==> config.mk <==
export PLATFORM = asap7
export DESIGN_NAME = cdb_arbiter
export DESIGN_NICKNAME = d
export VERILOG_FILES = /design/src/rtl/cdb_arbiter.sv
export SDC_FILE = /design/constraint.sdc
export NUM_CORES = 1
export LEC_CHECK = 0
export ABC_AREA = 1
export BUFFER_PORTS_ARGS = -buffer_cell BUFx2_ASAP7_75t_R
export CORE_AREA = 1.5 1.5 20.5 20.7
export CORNER = WC
export CTS_CLUSTER_SIZE = 16
export DETAILED_ROUTE_END_ITERATION = 7
export DIE_AREA = 0 0 22 22.2
export PLACE_DENSITY = 0.73
export REMOVE_ABC_BUFFERS = 1
export SLEW_MARGIN = 20
export SYNTH_ARGS = -nofsm -noshare
export SYNTH_HDL_FRONTEND = slang
export SYNTH_SLANG_ARGS = --single-unit
==> constraint.sdc <==
# times in ps, capacitances in fF
create_clock -name clk -period 1310 [get_ports clk]
set_input_delay 65.5 -clock clk [delete_from_list [all_inputs] [get_ports clk]]
set_output_delay 65.5 -clock clk [all_outputs]
set_load 1 [all_outputs]
==> src/rtl/cdb_arbiter.sv <==
// Common Data Bus arbiter: one-entry result buffer per functional unit, round-robin
// selection of one buffered result per cycle, registered broadcast to RS/ROB.
module cdb_arbiter #(
  parameter int NUM_FU     = 4,
  parameter int DATA_WIDTH = 32,
  parameter int TAG_WIDTH  = 6,
  localparam int SEL_W     = $clog2(NUM_FU)
) (
  input  logic                                 clk,
  input  logic                                 reset,
  input  logic                                 flush,
  input  logic [NUM_FU-1:0]                    fu_valid,
  output logic [NUM_FU-1:0]                    fu_ready,
  input  logic [NUM_FU-1:0][DATA_WIDTH-1:0]    fu_data,
  input  logic [NUM_FU-1:0][TAG_WIDTH-1:0]     fu_tag,
  output logic                                 cdb_valid,
  output logic [DATA_WIDTH-1:0]                cdb_data,
  output logic [TAG_WIDTH-1:0]                 cdb_tag,
  output logic [SEL_W-1:0]                     cdb_sel
);

  logic [NUM_FU-1:0]                 buf_valid_q, buf_valid_d;
  logic [NUM_FU-1:0][DATA_WIDTH-1:0] buf_data_q,  buf_data_d;
  logic [NUM_FU-1:0][TAG_WIDTH-1:0]  buf_tag_q,   buf_tag_d;
  logic [SEL_W-1:0]                  rr_ptr_q,    rr_ptr_d;
  logic                              cdb_valid_q, cdb_valid_d;
  logic [DATA_WIDTH-1:0]             cdb_data_q,  cdb_data_d;
  logic [TAG_WIDTH-1:0]              cdb_tag_q,   cdb_tag_d;
  logic [SEL_W-1:0]                  cdb_sel_q,   cdb_sel_d;

  logic                              grant_vld;
  logic [SEL_W-1:0]                  grant_idx;
  logic [NUM_FU-1:0]                 grant_oh;
  logic [SEL_W-1:0]                  scan_idx;

  // Round-robin scan starting at rr_ptr; the SEL_W-bit add wraps naturally
  always_comb begin
    grant_vld = 1'b0;
    grant_idx = '0;
    grant_oh  = '0;
    scan_idx  = '0;
    for (int k = 0; k < NUM_FU; k++) begin
      scan_idx = rr_ptr_q + SEL_W'(k);
      if (!grant_vld && buf_valid_q[scan_idx]) begin
        grant_vld = 1'b1;
        grant_idx = scan_idx;
      end
    end
    if (grant_vld) grant_oh[grant_idx] = 1'b1;
  end

  // Ready depends only on buffer state and flush, never on fu_valid
  always_comb begin
    fu_ready = '0;
    for (int i = 0; i < NUM_FU; i++) begin
      fu_ready[i] = !flush && (!buf_valid_q[i] || grant_oh[i]);
    end
  end

  always_comb begin
    buf_valid_d = buf_valid_q;
    buf_data_d  = buf_data_q;
    buf_tag_d   = buf_tag_q;
    rr_ptr_d    = rr_ptr_q;
    cdb_valid_d = 1'b0;
    cdb_data_d  = cdb_data_q;
    cdb_tag_d   = cdb_tag_q;
    cdb_sel_d   = cdb_sel_q;

    if (grant_vld && !flush) begin
      cdb_valid_d            = 1'b1;
      cdb_data_d             = buf_data_q[grant_idx];
      cdb_tag_d              = buf_tag_q[grant_idx];
      cdb_sel_d              = grant_idx;
      rr_ptr_d               = grant_idx + SEL_W'(1);
      buf_valid_d[grant_idx] = 1'b0;
    end

    // Refill after the grant clear so a drained buffer can reload at the same edge
    for (int i = 0; i < NUM_FU; i++) begin
      if (fu_valid[i] && fu_ready[i]) begin
        buf_valid_d[i] = 1'b1;
        buf_data_d[i]  = fu_data[i];
        buf_tag_d[i]   = fu_tag[i];
      end
    end

    if (flush) buf_valid_d = '0;
  end

  always_ff @(posedge clk) begin
    if (reset) begin
      buf_valid_q <= '0;
      rr_ptr_q    <= '0;
      cdb_valid_q <= 1'b0;
      cdb_data_q  <= '0;
      cdb_tag_q   <= '0;
      cdb_sel_q   <= '0;
    end else begin
      buf_valid_q <= buf_valid_d;
      rr_ptr_q    <= rr_ptr_d;
      cdb_valid_q <= cdb_valid_d;
      cdb_data_q  <= cdb_data_d;
      cdb_tag_q   <= cdb_tag_d;
      cdb_sel_q   <= cdb_sel_d;
    end
  end

  // Payload storage is qualified by buf_valid_q, so it carries no reset
  always_ff @(posedge clk) begin
    buf_data_q <= buf_data_d;
    buf_tag_q  <= buf_tag_d;
  end

  assign cdb_valid = cdb_valid_q;
  assign cdb_data  = cdb_data_q;
  assign cdb_tag   = cdb_tag_q;
  assign cdb_sel   = cdb_sel_q;

endmodule

==> results of run 1 <==
routing by layer:
metal | global-route usage [%] | wire length, um | vias up
M1 | - | - | 5289
M2 | 24.2 | 1630 | 7239
M3 | 21.9 | 2180 | 786
M4 | 3.13 | 466 | 138
M5 | 2.58 | 157 | 0
M6 | 0 | 0 | 0
M7 | 0 | 0 | -
how the worst max path moves through the flow:
stage	start	endpoint	slack (ps)	cells after the start
3_5_place_dp	rr_ptr_q[0]	buf_tag_q[0]	291	12
5_1_grt	rr_ptr_q[0]	fu_ready[0]	148	11
6_report	rr_ptr_q[0]	fu_ready[0]	188	11
3_3_place_gp	rr_ptr_q[0]	buf_data_q[28]	322	12
4_1_cts	rr_ptr_q[0]	fu_ready[0]	161	11
2_1_floorplan	rr_ptr_q[0]	buf_valid_q[1]	-213	10
state kept, by name (all words and copies together), names as in the netlist:
name / cells
buf_valid_q: 4
buf_data_q: 128
rr_ptr_q: 2
cdb_sel: 2
cdb_tag: 6
cdb_data: 32
cdb_valid: 1
buf_tag_q: 24
cells by family (layout without fill, tap and decap cells):
group | count (synthesis) | after routing | share of synthesized area, %
simple gates | 533 | 533 | 33.5
compound gates | 345 | 345 | 22.4
buf+inv | 323 | 782 | 10.4
flops | 199 | 199 | 33.5
xor+xnor | 2 | 2 | 0.194
Yosys cell counts:
cell type / number / area [sq um]
NAND3x1: 154 / 24.7
AO21x1: 42 / 3.67
INVx1: 212 / 9.27
BUFx6f: 2 / 0.292
NOR2x2: 1 / 0.146
OAI22x1: 1 / 0.146
INVx3: 1 / 0.0729
NOR3x1: 1 / 0.160
AND2x2: 4 / 0.350
NAND2x2: 1 / 0.146
XOR2x2: 1 / 0.160
NOR2x1: 62 / 5.42
OA21x2: 13 / 1.33
BUFx4: 3 / 0.306
DFFHQNx1: 199 / 58.0
AOI22x1: 1 / 0.146
NAND2x1: 310 / 27.1
OA211x2: 1 / 0.117
BUFx3: 28 / 2.45
BUFx2: 77 / 5.61
XNOR2x1: 1 / 0.175
OAI21x1: 168 / 19.6
AOI21x1: 119 / 13.9
metrics by stage:
stage | total power [W] | hold WS, ps | util [%] | std cells
floorplan | 0.000577 | 56.8 | - | 1292
global placement | 0.000625 | 92.9 | 51.9 | 1662
global route | 0.000799 | 0.108 | 60.3 | 2001
finish | 0.000771 | 6.79 | 60.3 | 2001
detailed placement | 0.000630 | 93.3 | 52.1 | 1666
CTS | 0.000757 | 0.0365 | 58.8 | 1945
power breakdown:
part           switching (W)  internal, W
combinational       0.000276     0.000150
sequential         0.0000184     0.000203
clock              0.0000530    0.0000679
layout make-up:
class                      instances  share of cell area (%)
clock buffer                      25                    2.44
clock inverter                     6                   0.351
inverter                         213                    4.40
multi-input combinational        880                    45.0
sequential                       199                    26.9
tap                              140                    1.89
timing repair buffer             538                    19.0
worst max-delay path: stages, from the launching register on:
cell and delay (ps):
DFFHQNx2 155, INVx3 54, NAND2x1 39, NAND2x1 46, NOR3x1 45, NAND2x1 37
OAI21x1 29, NOR2x2 111, NAND2x1 122, AOI21x1 98, BUFx2 115, BUFx2 60
what timing repair did:
| item | CTS | global route |
|---|---|---|
| hold buffers | 248 | 48 |
| endpoints found under the hold margin | 152 | 50 |
| resized for setup | 0 | 0 |
cells in the final DEF, fill, tap and decap left out, types with 3 or more instances in the layout:
| cell | count |
|---|---|
| AND2x2 | 4 |
| AO21x1 | 42 |
| AOI21x1 | 119 |
| BUFx10 | 19 |
| BUFx12f | 4 |
| BUFx2 | 516 |
| BUFx24 | 3 |
| BUFx3 | 11 |
| BUFx4f | 5 |
| BUFx6f | 3 |
| DFFHQNx1 | 198 |
| INVx1 | 207 |
| INVx3 | 8 |
| NAND2x1 | 310 |
| NAND3x1 | 154 |
| NOR2x1 | 62 |
| OA21x2 | 13 |
| OAI21x1 | 168 |
==> qor.txt, run 1 <==
Worst-margin pin slew: 244 ps
Crit. End Element: output port
Cell count after synthesis: 1402
Cts bufs inserted: 17
Worst EP required: 1245 ps
Worst hold path class: in2reg
Avg Inst Size Synth: 0.124 sq um
WHS Endpoint: buf_data_q[109]
Clk pin slew, worst setup/hold paths: 26 ps
Pre-antenna DRT Iters: 4
Maxcap violations: 0
Area of the multi-input gates: 97.3 sq um
Clk sinks: 199
WP data arrival: 1057 ps
LEAKAGE: 2180 nW
H-tree Lvls: 4
Layout Skew: 9.65 ps
Wire per inst: 2.22 um
Filler instances: 1802
Worst r2r src: rr_ptr_q[0]
CP Max Fanout: 24
Chip Height: 22.2 um
Fin area: 216 sq um
Sequential share of the synthesized area: 33.5%
Worst r2r path cells: 14
#FFs+latches synth: 199
Max frequency: 0.891 GHz
Reg2Reg Setup Slack: 307 ps
Crit path launch type: register
Max-Slew Margin vs Limit: 23.7%
Final Setup Violations: 0
First-pass GRT wire length: 6550 um
Warnings, synthesis: 1
Sequential Area: 58.0 sq um
Layout area overhead: 24.6%
Setup Buffers After CTS: 0
Place WS: 291 ps
Antenna Nets Post-Route: 0
Worst vdd ir: 1780 uV
Vias in the first global route: 12657
CP Class: reg2out
Status: complete, no violations
Fraction of layout cells with a size suffix above 1: 32.1%
Placed cell areas: 187 sq um
GRT Total Usage: 10.7%
Final Max Tran Viols: 0
Die area: 488 sq um
Nets: 2008
Distinct cell type count of the synthesized netlist: 23
Io pins: 204
CTS tree: built
Cell Area, Synth: 173 sq um
N_diodes: 0
RSZ-0062 raised after global routing: no
Initial core utilization: 48.4%
Iteration-0 DRC Markers: 201
Setup TNS: 0 ps
Clk Tree Root Cell: BUFx4
DRT Wirelength: 4440 um
GPL Wtd Cong: 0.588
# port buffers: 203
Vias per cell: 6.72
Rows: 70
Power density cells: 3570 nW/um^2
Largest net degree at the start of global routing: 70
Worst-Skew Late Latency: 130 ps
Vias: 13452
Longest Clk Path Bufs: 2
Drc violations: 0
Die W: 22 um
Fin crit period: 1122 ps
Final hold vios: 0
Reg-to-reg endpoint: buf_data_q[19]
Final period util: 85.7%
Worst hold path cell count: 4
Core ar.: 358 sq um
Final WS setup: 188 ps
Gr ovfl total: 0
Worst min-delay path startpoint: fu_data[109]
HPWL after DPL: 2960 um
Note: power is estimated with default switching activity, not from simulation.
==> run 2, diff against run 1 <==
--- a/config.mk
+++ b/config.mk
@@ -7,11 +7,11 @@
 export LEC_CHECK = 0
 export ABC_AREA = 1
 export BUFFER_PORTS_ARGS = -buffer_cell BUFx2_ASAP7_75t_R
-export CORE_AREA = 1.5 1.5 20.5 20.7
+export CORE_AREA = 1 1 20 20.2
 export CORNER = WC
 export CTS_CLUSTER_SIZE = 16
 export DETAILED_ROUTE_END_ITERATION = 7
-export DIE_AREA = 0 0 22 22.2
+export DIE_AREA = 0 0 21 21.2
 export PLACE_DENSITY = 0.73
 export REMOVE_ABC_BUFFERS = 1
 export SLEW_MARGIN = 20
==> run 2 against run 1 <==
Clock skew down 1.2 ps. Count of clock-buffer cells in the layout is 1 lower. Maximum frequency grew 2.2%. Flip-flop and latch count is the same. Sequential power hardly changed. Total power up 1.4%. Global-route usage increased by 1.2 points.
==> qor.txt, run 2 (synthesis gave the netlist of run 1 again) <==
Worst EP required: 1245 ps (about the same)
Crit. End Element: output port (unchanged)
Status: complete, no violations (unchanged)
CTS tree: built (unchanged)
Area of the multi-input gates: 97.3 sq um (unchanged)
Final hold vios: 0 (unchanged)
LEAKAGE: 2210 nW (was 2180 nW)
Longest Clk Path Bufs: 2 (unchanged)
Layout area overhead: 25.6% (was 24.6%)
Chip Height: 21.2 um (was 22.2 um)
Io pins: 204 (unchanged)
Rows: 70 (unchanged)
DRT Wirelength: 4330 um (was 4440 um)
Vias: 13546 (was 13452)
Worst hold path cell count: 3 (was 4)
Non-Filler Instances: 2005 (was 2001)
Placed cell areas: 187 sq um (about the same)
Most flop-heavy register: buf_data_q (unchanged)
Final Max Tran Viols: 0 (unchanged)
Worst r2r src: rr_ptr_q[0] (unchanged)
Drc violations: 0 (unchanged)
Maxcap violations: 0 (unchanged)
Fin crit period: 1098 ps (was 1122 ps)
Clk Tree Root Cell: BUFx4 (unchanged)
First-pass GRT wire length: 6620 um (was 6550 um)
Iteration-0 DRC Markers: 146 (was 201)
Worst-margin pin slew: 237 ps (was 244 ps)
Cts bufs inserted: 17 (unchanged)
Antenna Nets Post-Route: 0 (unchanged)
N_diodes: 0 (unchanged)
Reg-to-reg endpoint: buf_data_q[101] (was buf_data_q[19])
Worst-Skew Late Latency: 130 ps (about the same)
RSZ-0062 raised after global routing: no (unchanged)
Max frequency: 0.911 GHz (was 0.891 GHz)
Pwr Total: 0.000781 W (was 0.000771 W)
WP data arrival: 1032 ps (was 1057 ps)
Crit path to: fu_ready[0] (unchanged)
Placed Cells: 1667 (was 1666)
Power density cells: 3590 nW/um^2 (was 3570 nW/um^2)
Max FFs per register: 128 (unchanged)
Final Setup Violations: 0 (unchanged)
Nets: 2011 (was 2008)
Commonest non-fill, non-tap cells in the layout: 512 x BUFx2, 310 x NAND2x1, 207 x INVx1 (was 516 x BUFx2, 310 x NAND2x1, 207 x INVx1)
# port buffers: 203 (unchanged)
Crit path launch type: register (unchanged)
CP Class: reg2out (unchanged)
Fin area: 218 sq um (was 216 sq um)
Filler instances: 1795 (was 1802)
Initial core utilization: 48.4% (unchanged)
Gr ovfl total: 0 (unchanged)
Pre-antenna DRT Iters: 4 (unchanged)
HPWL after DPL: 2870 um (was 2960 um)
Die area: 445 sq um (was 488 sq um)
CTS resizes: 0 (unchanged)
Die W: 21 um (was 22 um)
Wire per inst: 2.16 um (was 2.22 um)
Vias in the first global route: 12835 (was 12657)
Final period util: 83.8% (was 85.7%)
Fin Hold WS: 0.979 ps (was 6.79 ps)
Fraction of layout cells with a size suffix above 1: 32.2% (was 32.1%)
Place WS: 251 ps (was 291 ps)
Final WS setup: 212 ps (was 188 ps)
H-tree Lvls: 4 (unchanged)
GRT Total Usage: 11.9% (was 10.7%)
Worst vdd ir: 3580 uV (was 1780 uV)
Worst r2r path cells: 13 (was 14)
Vias per cell: 6.76 (was 6.72)
Reg2Reg Setup Slack: 343 ps (was 307 ps)
Sequential Area: 58.0 sq um (unchanged)
Layout Skew: 8.49 ps (was 9.65 ps)
Max-Slew Margin vs Limit: 25.8% (was 23.7%)
Worst hold path class: in2reg (unchanged)
GPL Wtd Cong: 0.568 (was 0.588)
CP startpoint: rr_ptr_q[0] (unchanged)
Core ar.: 358 sq um (unchanged)
Clk sinks: 199 (unchanged)
Most common cell after layout, fill and taps aside: BUFx2 (unchanged)
Largest net degree at the start of global routing: 58 (was 70)
CP Max Fanout: 33 (was 24)
Clk pin slew, worst setup/hold paths: 29 ps (was 26 ps)
## run 2: cell count changes in the layout (fill, tap and decap cells not counted), moves of 2 or more
cell / before / now
INVx3: 8 / 6
INVx6: 1 / 5
BUFx3: 11 / 8
BUFx5: 0 / 6
BUFx4f: 5 / 1
BUFx6f: 3 / 7
BUFx2: 516 / 512
BUFx12f: 4 / 1
BUFx10: 19 / 23
CKINVDCx6p67: 0 / 2
## run 2: per-stage QoR
step                      TNS [ps]  util (%)
after floorplan             -14952         -
after global placement           0      51.9
after detailed placement         0      52.3
after CTS                        0      59.9
after global routing             0      60.8
final                            0      60.8
## run 2: power breakdown
part	switching, W	internal (W)
registers	0.0000183	0.000203
logic	0.000276	0.000148
clock network	0.0000575	0.0000760
## run 2: how the worst min path moves through the flow
stage	slack (ps)	endpoint	start
final	1	cdb_data[22]	reset
after global routing	0.01	buf_data_q[108]	fu_data[108]
after CTS	0.01	buf_data_q[74]	fu_data[74]
after detailed placement	93	buf_data_q[73]	buf_data_q[73]
after global placement	93	buf_data_q[71]	buf_data_q[71]
after floorplan	57	cdb_sel[1]	reset
## run 2: final cells by class
cell class | count | area share [%]
sequential | 199 | 26.7
clock buffer | 24 | 2.59
inverter | 213 | 4.36
timing repair buffer | 541 | 19.1
tap | 140 | 1.88
clock inverter | 8 | 0.737
multi-input combinational | 880 | 44.7
## run 2: what timing repair did
| action | in CTS | in global routing |
|---|---|---|
| setup buffers | 0 | 0 |
| endpoints found under the hold margin | 152 | 25 |
| hold buffers | 273 | 25 |
## run 2: layer usage
layer | global-route usage (%) | wire length [um] | part of all wire [%]
M2 | 27.1 | 1610 | 37
M3 | 24.7 | 2180 | 50
M4 | 2.67 | 408 | 9.4
M5 | 3.07 | 139 | 3.2
M6 | 0 | 0 | 0
M7 | 0 | 0 | 0
## run 2: worst max-delay path, cell delays in order, from the launching register on
cell and delay [ps]:
DFFHQNx2 157, INVx3 53, NAND2x1 39, NAND2x1 47, NOR3x1 45, NAND2x1 35
OAI21x1 28, NOR2x2 45, BUFx10 57, NAND2x1 69, AOI21x1 108, BUFx5 127
BUFx2 63
==> run 3, diff against run 2 <==
--- a/config.mk
+++ b/config.mk
@@ -12,7 +12,7 @@
 export CTS_CLUSTER_SIZE = 16
 export DETAILED_ROUTE_END_ITERATION = 7
 export DIE_AREA = 0 0 21 21.2
-export PLACE_DENSITY = 0.73
+export PLACE_DENSITY = 0.75
 export REMOVE_ABC_BUFFERS = 1
 export SLEW_MARGIN = 20
 export SYNTH_ARGS = -nofsm -noshare
==> constraint.sdc (replaced) <==
# times in ps, capacitances in fF
create_clock -name clk -period 980 [get_ports clk]
set_input_delay 49 -clock clk [delete_from_list [all_inputs] [get_ports clk]]
set_output_delay 49 -clock clk [all_outputs]
set_load 1 [all_outputs]
==> run 3 against run 2 <==
Combinational power up 32%. Count of clock-buffer cells in the layout down 1. Critical endpoint is now fu_ready[3]. Non-clock buffer count up 27. Critical path type unchanged. Global-route usage up 0.14 points.
==> qor.txt, run 3 (synthesis gave the netlist of run 1 again) <==
Status: complete, no violations (unchanged)
Io pins: 204 (unchanged)
Clk Tree Root Cell: BUFx4 (unchanged)
Largest net degree at the start of global routing: 50 (was 58)
Worst hold path class: in2reg (unchanged)
Layout area overhead: 26.6% (was 25.6%)
Longest Clk Path Bufs: 2 (unchanged)
Setup TNS: 0 ps (unchanged)
Most common cell after layout, fill and taps aside: BUFx2 (unchanged)
Commonest non-fill, non-tap cells in the layout: 541 x BUFx2, 310 x NAND2x1, 207 x INVx1 (was 512 x BUFx2, 310 x NAND2x1, 207 x INVx1)
Maxcap violations: 0 (unchanged)
Fin area: 219 sq um (was 218 sq um)
Wire per inst: 2.13 um (was 2.16 um)
Layout Skew: 8.50 ps (was 8.49 ps)
CTS Hold Bufs: 318 (was 273)
Clk pin slew, worst setup/hold paths: 29 ps (about the same)
Max frequency: 1.07 GHz
Vias: 13690 (was 13546)
Combinational share of power: 54.5% (about the same)
Crit path launch type: register (unchanged)
GPL Wtd Cong: 0.606 (was 0.568)
Crit. End Element: output port (unchanged)
Final Max Tran Viols: 0 (unchanged)
Fraction of layout cells with a size suffix above 1: 33.1% (was 32.2%)
Gr ovfl total: 0 (unchanged)
Switching pwr: 0.000468 W (was 0.000352 W)
CTS resizes: 0 (unchanged)
Sequential share of power: 28.5% (was 28.4%)
H-tree Lvls: 4 (unchanged)
Sw Share: 45.3% (was 45.1%)
CP Class: reg2out (unchanged)
Power density cells: 4710 nW/um^2 (was 3590 nW/um^2)
Drc violations: 0 (unchanged)
Die W: 21 um (unchanged)
Die area: 445 sq um (unchanged)
Final Setup Violations: 0 (unchanged)
Initial core utilization: 48.4% (unchanged)
Clock power frac: 17.1% (about the same)
Chip Height: 21.2 um (unchanged)
Antenna Nets Post-Route: 0 (unchanged)
Pre-antenna DRT Iters: 6 (was 4)
Non-Filler Instances: 2032 (was 2005)
Final hold vios: 0 (unchanged)
N_diodes: 0 (unchanged)
Setup Buffers After CTS: 0 (unchanged)
Vias in the first global route: 13318 (was 12835)
Rows: 70 (unchanged)
Most flop-heavy register: buf_data_q (unchanged)
Placed cell areas: 188 sq um (was 187 sq um)
Core ar.: 358 sq um (unchanged)
Cts bufs inserted: 17 (unchanged)
First-pass GRT wire length: 6690 um (was 6620 um)
Worst-margin pin slew: 250 ps (was 237 ps)
Max-Slew Margin vs Limit: 21.8% (was 25.8%)
Max FFs per register: 128 (unchanged)
CTS tree: built (unchanged)
LEAKAGE: 2220 nW (was 2210 nW)
Final period util: 95.6%
Worst-Skew Late Latency: 131 ps (was 130 ps)
RSZ-0062 raised after global routing: no (unchanged)
Iteration-0 DRC Markers: 115 (was 146)
CP Max Fanout: 20 (was 33)
Clk sinks: 199 (unchanged)
Worst vdd ir: 2920 uV (was 3580 uV)
Placed Cells: 1674 (was 1667)
WP data arrival: 887 ps (was 1032 ps)
Fin crit period: 936 ps
HPWL after DPL: 2870 um (about the same)
Vias per cell: 6.74 (was 6.76)
Nets: 2038 (was 2011)
Fin Hold WS: 7.52 ps (was 0.979 ps)
P_int: 0.000563 W (was 0.000427 W)
# port buffers: 203 (unchanged)
Worst EP required: 931 ps (was 1245 ps)
GRT Total Usage: 12.0% (was 11.9%)
DRT Wirelength: 4340 um (was 4330 um)
-- run 3: cell type report --
type	count	area [sq um]
fillers	1720	139
inverters	213	9.49
well taps	140	4.08
repair buffers	568	43.1
clock buffers	23	5.53
flip-flops and latches	199	58.0
multi-input cells	880	97.3
clock inverters	9	1.84
-- run 3: worst max-delay path: stages (launching register included) --
cell and delay [ps]:
DFFHQNx1 122, BUFx3 60, BUFx3 41, XOR2x2 64, NAND2x1 25, NAND2x2 31
AOI21x1 26, AOI21x1 44, BUFx2 83, NAND2x1 27, AOI21x1 87, BUFx6f 83
BUFx2 49
-- run 3: layer usage --
metal | routed length [um] | share of wire [%] | vias up | GRT usage [%]
M1 | - | - | 5350 | -
M2 | 1500 | 35 | 7262 | 26.7
M3 | 2180 | 50 | 934 | 25.3
M4 | 505 | 12 | 144 | 3.15
M5 | 152 | 3.5 | 0 | 3.05
M6 | 0 | 0 | 0 | 0
M7 | 0 | 0 | - | 0
-- run 3: path summary, 6_finish.rpt --
path / startpoint / depth (start not counted) / end / slack (ps)
worst min register to register: buf_data_q[127] / 3 / buf_data_q[127] / 93
worst max-delay path: rr_ptr_q[0] / 12 / fu_ready[3] / 44
worst min-delay path: fu_data[100] / 5 / buf_data_q[100] / 8
worst max register to register: rr_ptr_q[0] / 14 / buf_data_q[15] / 171
-- run 3: power groups by stage --
stage	Sequential (W)	Clock [W]	Combinational [W]
2_1_floorplan	0.000299	0	0.000472
3_3_place_gp	0.000303	0	0.000536
3_5_place_dp	0.000303	0	0.000541
4_1_cts	0.000296	0.000177	0.000559
5_1_grt	0.000296	0.000183	0.000592
6_report	0.000294	0.000176	0.000563
-- run 3: metrics by stage --
stage                     setup slack (ps)  utilization [%]  total power (W)
after floorplan                       -543                -         0.000770
after global placement                 163             52.1         0.000838
after detailed placement               149             52.4         0.000843
after CTS                             15.0             61.0          0.00103
after global routing                  7.45             61.2          0.00107
final                                 43.6             61.2          0.00103
